**src/rtl/icache_rd_bridge_if.sv**
```systemverilog
`default_nettype none
// ============================================================================
// icache_rd_bridge_if : icache read port plus AXI4 AR/R channels.
// Revision: 1.0
// ============================================================================
interface icache_rd_bridge_if;
    logic         rd_req;
    logic         rd_uncache;
    logic [31:0]  rd_addr;
    logic         rd_rdy;
    logic         ret_valid;
    logic [127:0] ret_data;

    logic [3:0]   arid;
    logic [31:0]  araddr;
    logic [7:0]   arlen;
    logic [2:0]   arsize;
    logic [1:0]   arburst;
    logic [3:0]   arcache;
    logic         arvalid;
    logic         arready;

    logic [3:0]   rid;
    logic [31:0]  rdata;
    logic [1:0]   rresp;
    logic         rlast;
    logic         rvalid;
    logic         rready;

    // Bridge side: answers the cache, masters the AXI read channels.
    modport master (
        input  rd_req, rd_uncache, rd_addr,
        output rd_rdy, ret_valid, ret_data,
        output arid, araddr, arlen, arsize, arburst, arcache, arvalid,
        input  arready,
        input  rid, rdata, rresp, rlast, rvalid,
        output rready
    );

    modport slave (
        output rd_req, rd_uncache, rd_addr,
        input  rd_rdy, ret_valid, ret_data,
        input  arid, araddr, arlen, arsize, arburst, arcache, arvalid,
        output arready,
        output rid, rdata, rresp, rlast, rvalid,
        input  rready
    );
endinterface
`default_nettype wire

```
**src/rtl/icache_rd_bridge.sv**
```systemverilog
`default_nettype none
// ============================================================================
// icache_rd_bridge : one icache refill/uncached read -> one AXI4 read burst.
// Revision: 1.0
// ============================================================================
module icache_rd_bridge #(
    parameter logic [3:0] AXI_ID        = 4'd0,
    parameter int         LINE_WORD_NUM = 4,
    parameter int         DATA_WIDTH    = 32
) (
    input  logic               clk_g,
    input  logic               resetn,
    icache_rd_bridge_if.master bus
);
    localparam int                 c_LINE_W     = LINE_WORD_NUM * DATA_WIDTH;
    localparam int                 c_CNT_W      = $clog2(LINE_WORD_NUM + 1);
    localparam logic [c_CNT_W-1:0] c_LINE_WORDS = c_CNT_W'(LINE_WORD_NUM);
    localparam logic [7:0]         c_LINE_LEN   = 8'(LINE_WORD_NUM - 1);

    typedef enum logic [1:0] {
        S_IDLE = 2'd0,
        S_AR   = 2'd1,
        S_R    = 2'd2,
        S_DONE = 2'd3
    } state_t;

    state_t               r_state;
    state_t               w_state_nxt;
    logic [31:0]          r_addr;
    logic                 r_uncache;
    logic [c_CNT_W-1:0]   r_cnt;
    logic [c_LINE_W-1:0]  r_data;

    logic                 w_rd_rdy;
    logic                 w_arvalid;
    logic                 w_rready;
    logic                 w_ret_valid;
    logic                 w_accept;
    logic                 w_beat;

    // rid and rresp carry nothing this bridge acts on.
    logic                 w_unused_ok;
    assign w_unused_ok = &{1'b0, bus.rid, bus.rresp};

    always_ff @(posedge clk_g or negedge resetn) begin
        if (!resetn) begin
            r_state <= S_IDLE;
        end else begin
            r_state <= w_state_nxt;
        end
    end

    always_comb begin
        w_state_nxt = r_state;
        w_rd_rdy    = 1'b0;
        w_arvalid   = 1'b0;
        w_rready    = 1'b0;
        w_ret_valid = 1'b0;
        case (r_state)
            S_IDLE: begin
                w_rd_rdy = bus.rd_req;
                if (bus.rd_req) w_state_nxt = S_AR;
            end
            S_AR: begin
                w_arvalid = 1'b1;
                if (bus.arready) w_state_nxt = S_R;
            end
            S_R: begin
                w_rready = 1'b1;
                if (bus.rvalid && bus.rlast) w_state_nxt = S_DONE;
            end
            S_DONE: begin
                w_ret_valid = 1'b1;
                w_state_nxt = S_IDLE;
            end
            default: w_state_nxt = S_IDLE;
        endcase
    end

    assign w_accept = (r_state == S_IDLE) && bus.rd_req;
    assign w_beat   = (r_state == S_R) && bus.rvalid;

    // Request latch and line assembly; the counter saturates so beats past
    // the line length are dropped instead of wrapping onto word 0.
    always_ff @(posedge clk_g or negedge resetn) begin
        if (!resetn) begin
            r_addr    <= 32'd0;
            r_uncache <= 1'b0;
            r_cnt     <= '0;
            r_data    <= '0;
        end else if (w_accept) begin
            r_addr    <= bus.rd_addr;
            r_uncache <= bus.rd_uncache;
            r_cnt     <= '0;
            r_data    <= '0;
        end else if (w_beat) begin
            if (r_uncache) begin
                r_data[c_LINE_W-1 -: DATA_WIDTH] <= bus.rdata;
            end else if (r_cnt < c_LINE_WORDS) begin
                for (int i = 0; i < LINE_WORD_NUM; i++) begin
                    if (r_cnt == c_CNT_W'(i)) begin
                        r_data[i*DATA_WIDTH +: DATA_WIDTH] <= bus.rdata;
                    end
                end
                r_cnt <= r_cnt + 1'b1;
            end
        end
    end

    assign bus.rd_rdy    = w_rd_rdy;
    assign bus.ret_valid = w_ret_valid;
    assign bus.ret_data  = r_data;

    assign bus.arid      = AXI_ID;
    assign bus.araddr    = r_addr;
    assign bus.arlen     = r_uncache ? 8'd0 : c_LINE_LEN;
    assign bus.arsize    = 3'b010;
    assign bus.arburst   = 2'b01;
    assign bus.arcache   = r_uncache ? 4'b0000 : 4'b1111;
    assign bus.arvalid   = w_arvalid;
    assign bus.rready    = w_rready;
endmodule
`default_nettype wire

```
**src/flat_wrapper.sv**
```systemverilog
// flat-port wrapper written by rule: the top's interface ports become plain ports
module icache_rd_bridge_flat 
#(
    parameter logic [3:0] AXI_ID        = 4'd0,
    parameter int         LINE_WORD_NUM = 4,
    parameter int         DATA_WIDTH    = 32
)
  (clk_g, resetn, bus_rd_req, bus_rd_uncache, bus_rd_addr, bus_rd_rdy, bus_ret_valid, bus_ret_data, bus_arid, bus_araddr, bus_arlen, bus_arsize, bus_arburst, bus_arcache, bus_arvalid, bus_arready, bus_rid, bus_rdata, bus_rresp, bus_rlast, bus_rvalid, bus_rready);
  icache_rd_bridge_if bus_i ();
  input  logic clk_g;
  input  logic resetn;
  input wire logic [$bits(bus_i.rd_req)-1:0] bus_rd_req;
  input wire logic [$bits(bus_i.rd_uncache)-1:0] bus_rd_uncache;
  input wire logic [$bits(bus_i.rd_addr)-1:0] bus_rd_addr;
  output wire logic [$bits(bus_i.rd_rdy)-1:0] bus_rd_rdy;
  output wire logic [$bits(bus_i.ret_valid)-1:0] bus_ret_valid;
  output wire logic [$bits(bus_i.ret_data)-1:0] bus_ret_data;
  output wire logic [$bits(bus_i.arid)-1:0] bus_arid;
  output wire logic [$bits(bus_i.araddr)-1:0] bus_araddr;
  output wire logic [$bits(bus_i.arlen)-1:0] bus_arlen;
  output wire logic [$bits(bus_i.arsize)-1:0] bus_arsize;
  output wire logic [$bits(bus_i.arburst)-1:0] bus_arburst;
  output wire logic [$bits(bus_i.arcache)-1:0] bus_arcache;
  output wire logic [$bits(bus_i.arvalid)-1:0] bus_arvalid;
  input wire logic [$bits(bus_i.arready)-1:0] bus_arready;
  input wire logic [$bits(bus_i.rid)-1:0] bus_rid;
  input wire logic [$bits(bus_i.rdata)-1:0] bus_rdata;
  input wire logic [$bits(bus_i.rresp)-1:0] bus_rresp;
  input wire logic [$bits(bus_i.rlast)-1:0] bus_rlast;
  input wire logic [$bits(bus_i.rvalid)-1:0] bus_rvalid;
  output wire logic [$bits(bus_i.rready)-1:0] bus_rready;
  assign bus_i.rd_req = bus_rd_req;
  assign bus_i.rd_uncache = bus_rd_uncache;
  assign bus_i.rd_addr = bus_rd_addr;
  assign bus_rd_rdy = bus_i.rd_rdy;
  assign bus_ret_valid = bus_i.ret_valid;
  assign bus_ret_data = bus_i.ret_data;
  assign bus_arid = bus_i.arid;
  assign bus_araddr = bus_i.araddr;
  assign bus_arlen = bus_i.arlen;
  assign bus_arsize = bus_i.arsize;
  assign bus_arburst = bus_i.arburst;
  assign bus_arcache = bus_i.arcache;
  assign bus_arvalid = bus_i.arvalid;
  assign bus_i.arready = bus_arready;
  assign bus_i.rid = bus_rid;
  assign bus_i.rdata = bus_rdata;
  assign bus_i.rresp = bus_rresp;
  assign bus_i.rlast = bus_rlast;
  assign bus_i.rvalid = bus_rvalid;
  assign bus_rready = bus_i.rready;
  icache_rd_bridge #(.AXI_ID(AXI_ID), .LINE_WORD_NUM(LINE_WORD_NUM), .DATA_WIDTH(DATA_WIDTH)) u_core (.clk_g(clk_g), .resetn(resetn), .bus(bus_i));
endmodule
```
**config.mk**
```make
export PLATFORM = asap7
export DESIGN_NAME = icache_rd_bridge_flat
export DESIGN_NICKNAME = d
export VERILOG_FILES = /design/src/rtl/icache_rd_bridge_if.sv /design/src/rtl/icache_rd_bridge.sv /design/src/flat_wrapper.sv
export SDC_FILE = /design/constraint.sdc
export NUM_CORES = 1
export LEC_CHECK = 0
export BUFFER_PORTS_ARGS = -buffer_cell BUFx4_ASAP7_75t_R
export CORE_AREA = 1.5 1.5 19 14
export CORNER = TC
export CTS_CLUSTER_SIZE = 30
export DETAILED_ROUTE_END_ITERATION = 10
export DIE_AREA = 0 0 20.5 15.5
export GPL_TIMING_DRIVEN = 0
export MAX_ROUTING_LAYER = M5
export PLACE_DENSITY_LB_ADDON = 0.05
export SLEW_MARGIN = 20
export SYNTH_ARGS = -nofsm -noshare
export SYNTH_HDL_FRONTEND = slang
export SYNTH_SLANG_ARGS = --single-unit
```
**constraint.sdc**
```tcl
# times in ps, capacitances in fF
create_clock -name clk_g -period 315 [get_ports clk_g]
set_input_delay 63 -clock clk_g [delete_from_list [all_inputs] [get_ports clk_g]]
set_output_delay 63 -clock clk_g [all_outputs]
set_load 10 [all_outputs]
```
==> results.sh, run 1 <==
export IMPL_routed_wl_m3_um=1340
export IMPL_synth_comb_area_leader="simple AND/OR/NAND/NOR gates"
export IMPL_setup_viol_count_final=0
export IMPL_synth_top_cell_area_share=0.563
export IMPL_timing_critical_path_fanout_max=3
export IMPL_drive_above_1_share=0.346
export IMPL_clock_tree_from_tritoncts="done"
export IMPL_synth_avg_cell_area_um2=0.143
export IMPL_slew_violations=0
export IMPL_h_tree_levels=4
export IMPL_fraction_of_the_mapped_netlist_area_in_compound_gates=0.149
export IMPL_floorplan_rows=45
export IMPL_critPathArrivalTime_ps=246
export IMPL_synth_simple_gate_area_frac=0.166
export IMPL_dpl_hpwl_um=2310
export IMPL_coreArea_um2=212
export IMPL_power_per_cell_area_mw_per_mm2=19900
export IMPL_ys_warn_count=1
export IMPL_drt_pre_antenna_iters=4
export IMPL_post_drt_wl_per_cell_um=2.32
export IMPL_tritoncts_num_buffers=17
export IMPL_clock_path_buffers=2
export IMPL_post_synth_num_cell_types=28
export IMPL_worst_skew_pair_late_latency_ps=85
export IMPL_remaining_max_slew_budget_at_the_tightest_pin=0.633
export IMPL_crit_slowest_cell="DFFASRHQNx1_ASAP7_75t_R"
export IMPL_placed_cell_area_um2=148
export IMPL_grt_pass1_vias=7973
export IMPL_report_final_hold_viol_count=0
export IMPL_grt_pass1_wl_um=4570
export IMPL_mostFrequentLayoutCells="237 x BUFx4_ASAP7_75t_R, 168 x TIEHIx1_ASAP7_75t_R, 166 x INVx1_ASAP7_75t_R, 166 x DFFASRHQNx1_ASAP7_75t_R, 121 x AO21x1_ASAP7_75t_R"
export IMPL_numPortBuffers=240
export IMPL_final_common_cell="BUFx4_ASAP7_75t_R"
export IMPL_antenna_violating_nets_left=0
export IMPL_floorplan_die_area_um2=318
export IMPL_design_power_total_mw=3.07
export IMPL_fin_tns_setup_ps=0
export IMPL_timing_hold_worst_class="input port to async pin"
export IMPL_vdd_ir_drop_max_uv=5690
export IMPL_crit_path_start_kind="flip-flop"
export IMPL_ys_ff_latch=166
export IMPL_synth_top_cells_by_area="DFFASRHQNx1_ASAP7_75t_R 56%, AO21x1_ASAP7_75t_R 9.5%, INVx1_ASAP7_75t_R 6.5%, NOR2x1_ASAP7_75t_R 5.2%, AND3x1_ASAP7_75t_R 4.9%"
export IMPL_finalNetCount=1305
export IMPL_clk_transition_reported_paths_ps=19
export IMPL_critPathTopFamily="flip-flops"
export IMPL_setup_crit_end_kind="primary output"
export IMPL_worst_slew_pin_slew_ps=117
export IMPL_final_period_minus_worst_setup_slack_ps=309
export IMPL_yosys_area_share_adder=0
export IMPL_highest_signal_layer="M5"
export IMPL_layout_cell_area_non_filler_um2=154
export IMPL_global_route_usage_total=0.152
export IMPL_start_util=0.527
export IMPL_die_height_um=15.5
export IMPL_cp_required_ps=252
export IMPL_path_cells="INVx1 -> OR3x2 -> INVx3 -> BUFx12f"
export IMPL_clock_sink_count=166
export IMPL_ant_diodes=0
export IMPL_synth_area_um2=112
export IMPL_grt_overflow_total=0
export IMPL_skew_ps=5.61
export IMPL_clockRootBuffer="BUFx4_ASAP7_75t_R"
export IMPL_fin_worst_hold_slack_ps=2.73
export IMPL_critical_path_class="flip-flop to primary output"
export IMPL_die_w_um=20.5
export IMPL_total_m4_wirelength_after_detailed_routing_um=507
export IMPL_synth_xor_area_share=0.00143
export IMPL_synthDominantAreaCellType="DFFASRHQNx1_ASAP7_75t_R"
export IMPL_wl_um=3090
export IMPL_maximum_number_of_pins_on_one_net_before_global_route_repair=50
export IMPL_fmaxAchievable_ghz=3.24
export IMPL_leakagePower_nw=131
export IMPL_num_io_pins=262
export IMPL_layout_worst_path_cycle_share=0.980
export IMPL_routability_driven_placement_congestion_ratio=0.619
export IMPL_total_drc_errors_in_the_routed_layout=0
export IMPL_synth_sequential_area_ratio=0.563
export IMPL_detail_route_iter0_violations=220
export IMPL_vias=8925
export IMPL_rsz0062_at_grt="yes"
export IMPL_area_growth_syn_to_layout_pct=37.8
export IMPL_critical_path_max_stage_delay_ps=62
export IMPL_max_cap_violations=0
export IMPL_worst_path_buf_inv=3
export IMPL_status="finished clean"
export IMPL_routed_via_density=6.71
export IMPL_m2Wirelength_um=1110
export IMPL_post_synth_inst_count=779
==> metal layers <==
metal,vias to the layer above,track usage
M1,3173,-
M2,4743,0.290
M3,863,0.204
M4,146,0.0518
M5,0,0.0366
M6,0,-
M7,-,-
==> sequential cells by signal (all words and copies together) (netlist names) <==
signal / cells
u_core.bus.araddr: 32
u_core.bus.ret_data: 128
u_core.r_cnt: 3
u_core.r_state: 2
u_core.r_uncache: 1
==> cell type report <==
cell class,instances,area (um2)
Fill cell,1139,57.9
Clock buffer,20,3.59
Inverter,168,7.39
Multi-Input combinational cell,371,35.4
Tie cell,181,7.92
Clock inverter,12,1.59
Timing Repair Buffer,253,27.0
Sequential cell,166,62.9
Tap cell,90,2.62
Buffer,70,5.60
==> repair_timing <==
action,4_1_cts,5_1_grt
setup buffers,7,1
gates resized for setup,3,3
pin swaps,1,1
endpoints found under the setup margin,2,31
hold endpoints to repair,27,0
hold buffers,2,0
==> cell usage after synthesis (all sizes together) <==
| library cell | number |
|---|---|
| AND4 | 30 |
| XNOR2 | 1 |
| NAND2 | 3 |
| DFFASRHQN | 166 |
| OR3 | 1 |
| INV | 168 |
| NOR2 | 67 |
| AND3 | 63 |
| OR2 | 1 |
| AOI21 | 2 |
| BUF | 72 |
| AO22 | 28 |
| TIELO | 1 |
| AO32 | 12 |
| AND5 | 2 |
| AO221 | 1 |
| TIEHI | 1 |
| AND2 | 37 |
| AO21 | 123 |
==> worst min-delay path, delay by kind of cell <==
kind | cells | cell delay [ps]
buf+inv | 3 | 55
==> metrics by stage <==
stage,utilization,setup slack (ps),instances
after floorplan,-,2.96,958
after global placement,0.692,-13.0,1288
after detailed placement,0.699,-16.8,1291
after CTS,0.727,-3.88,1331
after global routing,0.727,-2.98,1331
final,0.727,6.22,1331
==> worst paths after layout <==
path / startpoint / endpoint / slack, ps / cells past startpoint
max in group asynchronous: resetn / u_core.bus.ret_data[49]$_DFFE_PN0P_ / 219 / 4
worst min register to register: u_core.bus.ret_data[43]$_DFFE_PN0P_ / u_core.bus.ret_data[43]$_DFFE_PN0P_ / 67 / 2
worst max register to register: u_core.r_state[0]$_DFFE_PN0P_ / u_core.bus.ret_data[5]$_DFFE_PN0P_ / 13 / 7
min in group clk_g: bus_arready / u_core.r_state[1]$_DFFE_PN0P_ / 6 / 2
worst max-delay path: u_core.r_state[0]$_DFFE_PN0P_ / bus_rd_rdy / 6 / 4
worst min-delay path: resetn / u_core.bus.araddr[8]$_DFFE_PN0P_ / 3 / 3
==> cells by family after synthesis <==
kind of cell              count (synthesis)
buffers and inverters                   240
and+or+nand+nor                         204
AOI/OAI and AO/OA                       166
DFF                                     166
other                                     2
xor gates and xnor gates                  1
==> where the power goes <==
part / leakage [nW] / internal (mW) / total [mW] / switching, mW
registers: 24.8 / 0.714 / 0.790 / 0.0756
logic: 100 / 0.591 / 1.77 / 1.18
clock network: 6.67 / 0.252 / 0.508 / 0.256
total: 131 / 1.56 / 3.07 / 1.51
(Power assumes the default switching activity.)
==> run 2, diff against run 1 <==
- BUFFER_PORTS_ARGS: -buffer_cell BUFx4_ASAP7_75t_R -> unset
- CORE_AREA: 1.5 1.5 19 14 -> 1.5 1.5 18 13.3
- DIE_AREA: 0 0 20.5 15.5 -> 0 0 19.5 14.8
- DONT_BUFFER_PORTS: unset -> 1
==> run 2 against run 1 <==
Effect of this change: the flow now finishes with violations (negative setup slack); via count fell by 4.2%; die area decreased by 9.2%; final cell count shrank 11%; wire length down 1.5%; flip-flop and latch count did not move; sequential power rose by 1%.
==> results.sh, run 2 (synthesized netlist as in run 1, its figures left out) <==
export IMPL_status="finished, violations left"
export IMPL_failing_checks="negative setup slack"
export IMPL_floorplan_rows=43
export IMPL_grt_pass1_vias=7419
export IMPL_detail_route_iter0_violations=183
export IMPL_fmaxAchievable_ghz=2.95
export IMPL_worst_skew_pair_late_latency_ps=85
export IMPL_rsz0062_at_grt="yes"
export IMPL_power_frac_comb=0.534
export IMPL_grt_overflow_total=0
export IMPL_setup_reg_to_reg_worst_slack_ps=-15
export IMPL_switching_share=0.524
export IMPL_cp_required_ps=252
export IMPL_timing_hold_worst_class="input port to flip-flop"
export IMPL_floorplan_die_area_um2=289
export IMPL_setup_viol_count_final=99
export IMPL_post_drt_wl_per_cell_um=2.58
export IMPL_clock_path_buffers=2
export IMPL_critPathArrivalTime_ps=276
export IMPL_vias=8546
export IMPL_hold_path_cell_count=2
export IMPL_total_drc_errors_in_the_routed_layout=0
export IMPL_power_per_cell_area_mw_per_mm2=20300
export IMPL_power_dissipated_by_switching_net_loads_mw=1.47
export IMPL_slew_violations=0
export IMPL_routed_via_density=7.24
export IMPL_final_common_cell="TIEHIx1_ASAP7_75t_R"
export IMPL_numPortBuffers=0
export IMPL_drive_above_1_share=0.264
export IMPL_drt_pre_antenna_iters=4
export IMPL_crit_path_start_kind="flip-flop"
export IMPL_reg2regPathDepth=7
export IMPL_clockRootBuffer="BUFx4_ASAP7_75t_R"
export IMPL_antenna_violating_nets_left=0
export IMPL_post_place_ws_ps=-34.1
export IMPL_routability_driven_placement_congestion_ratio=0.646
export IMPL_wl_um=3040
export IMPL_timing_final_ws_setup_ps=-23.5
export IMPL_h_tree_levels=4
export IMPL_die_w_um=19.5
export IMPL_setup_crit_end_kind="primary output"
export IMPL_tritoncts_num_buffers=17
export IMPL_clock_sink_count=166
export IMPL_clk_transition_reported_paths_ps=17
export IMPL_clock_tree_from_tritoncts="done"
export IMPL_num_io_pins=262
export IMPL_final_period_minus_worst_setup_slack_ps=339
export IMPL_vdd_ir_drop_max_uv=12700
export IMPL_worst_slew_pin_slew_ps=147
export IMPL_critical_path_class="flip-flop to primary output"
export IMPL_dpl_hpwl_um=2200
export IMPL_mostFrequentLayoutCells="168 x TIEHIx1_ASAP7_75t_R, 166 x DFFASRHQNx1_ASAP7_75t_R, 165 x INVx1_ASAP7_75t_R"
export IMPL_area_growth_syn_to_layout_pct=24.2
export IMPL_rr_endpoint="u_core.bus.ret_data[114]$_DFFE_PN0P_"
export IMPL_die_height_um=14.8
export IMPL_crit_reg2reg_launch="u_core.r_uncache$_DFFE_PN0P_"
export IMPL_max_cap_violations=0
export IMPL_start_util=0.585
export IMPL_grt_pass1_wl_um=4340
export IMPL_coreArea_um2=191
export IMPL_global_route_usage_total=0.159
export IMPL_maximum_number_of_pins_on_one_net_before_global_route_repair=167
export IMPL_layout_worst_path_cycle_share=1.07
export IMPL_ant_diodes=0
export IMPL_timing_critical_path_fanout_max=7
export IMPL_placed_cell_area_um2=122
export IMPL_skew_ps=5.41
export IMPL_hold_path_startpoint="bus_rdata[25]"
export IMPL_cell_internal_pwr_mw=1.34
export IMPL_leakagePower_nw=106
export IMPL_finalNetCount=1160
export IMPL_report_final_hold_viol_count=0
export IMPL_layout_cell_area_non_filler_um2=139
export IMPL_largest_register_ffs=128
export IMPL_remaining_max_slew_budget_at_the_tightest_pin=0.541
export IMPL_worstHoldEndpoint="u_core.bus.ret_data[25]$_DFFE_PN0P_"
export IMPL_p_seq_frac=0.285
export IMPL_clock_network_power_share=0.182
==> run 2: cell types whose count changed in the layout (fill, tap and decap cells not counted), moves of 2 or more <==
cell | previous run | this run
BUFx12f_ASAP7_75t_R | 1 | 4
BUFx2_ASAP7_75t_R | 63 | 115
BUFx3_ASAP7_75t_R | 11 | 21
BUFx4_ASAP7_75t_R | 237 | 1
BUFx6f_ASAP7_75t_R | 6 | 30
BUFx8_ASAP7_75t_R | 0 | 2
INVx6_ASAP7_75t_R | 2 | 4
NAND2x1_ASAP7_75t_R | 3 | 1
NAND2x2_ASAP7_75t_R | 0 | 2
==> run 2: area by class of cell <==
type	count	area, um2
Clock buffer	19	3.62
Sequential cell	166	62.9
Fill cell	1007	52.4
Inverter	168	7.41
Tie cell	181	7.92
Tap cell	86	2.51
Multi-Input combinational cell	371	35.7
Clock inverter	12	1.40
Buffer	72	7.64
Timing Repair Buffer	106	9.68
==> run 2: how the worst max path moves through the flow <==
stage                            startpoint                             endpoint  cells past startpoint
2_1_floorplan  u_core.r_uncache$_DFFE_PN0P_  u_core.bus.ret_data[14]$_DFFE_PN0P_                      5
4_1_cts        u_core.r_uncache$_DFFE_PN0P_                         bus_arlen[0]                      2
6_report       u_core.r_uncache$_DFFE_PN0P_                         bus_arlen[0]                      2
3_5_place_dp   u_core.r_uncache$_DFFE_PN0P_  u_core.bus.ret_data[89]$_DFFE_PN0P_                      5
3_3_place_gp   u_core.r_uncache$_DFFE_PN0P_  u_core.bus.ret_data[90]$_DFFE_PN0P_                      5
5_1_grt        u_core.r_uncache$_DFFE_PN0P_                         bus_arlen[0]                      2
==> run 2: worst max-delay path: stages, from the launching register on <==
cell and delay [ps]:
DFFASRHQNx1_ASAP7_75t_R 119, BUFx3_ASAP7_75t_R 44, BUFx6f_ASAP7_75t_R 25
==> run 2: power by group through the flow <==
stage,clock (mW),sequential [mW],combinational [mW]
finish,0.511,0.801,1.50
detailed placement,0,0.815,1.36
global route,0.531,0.808,1.54
floorplan,0,0.804,1.26
CTS,0.512,0.801,1.45
global placement,0,0.813,1.35
==> run 2: timing repair <==
item / CTS / global route
setup endpoints to repair: 126 / 103
pin swaps: 6 / 37
hold buffers: 69 / 6
gates cloned: 1 / 9
setup buffers: 9 / 10
hold endpoints to repair: 329 / 37
==> run 2: metal layers <==
metal	up-vias	wire, um	track usage
M7	-	0	-
M6	0	0	-
M5	0	184	0.0402
M4	175	569	0.0598
M3	900	1280	0.217
M2	4589	1010	0.289
M1	2882	-	-
==> run 2: per-stage QoR <==
step	TNS (ps)	power, mW	hold slack, ps	utilization	std cells
CTS	-112	2.76	1.11	0.702	1154
floorplan	0	2.06	41.8	-	958
global placement	-1075	2.16	46.2	0.639	1044
detailed placement	-1375	2.18	45.0	0.639	1044
finish	-900	2.81	5.76	0.726	1181
global route	-1324	2.88	0.168	0.726	1181
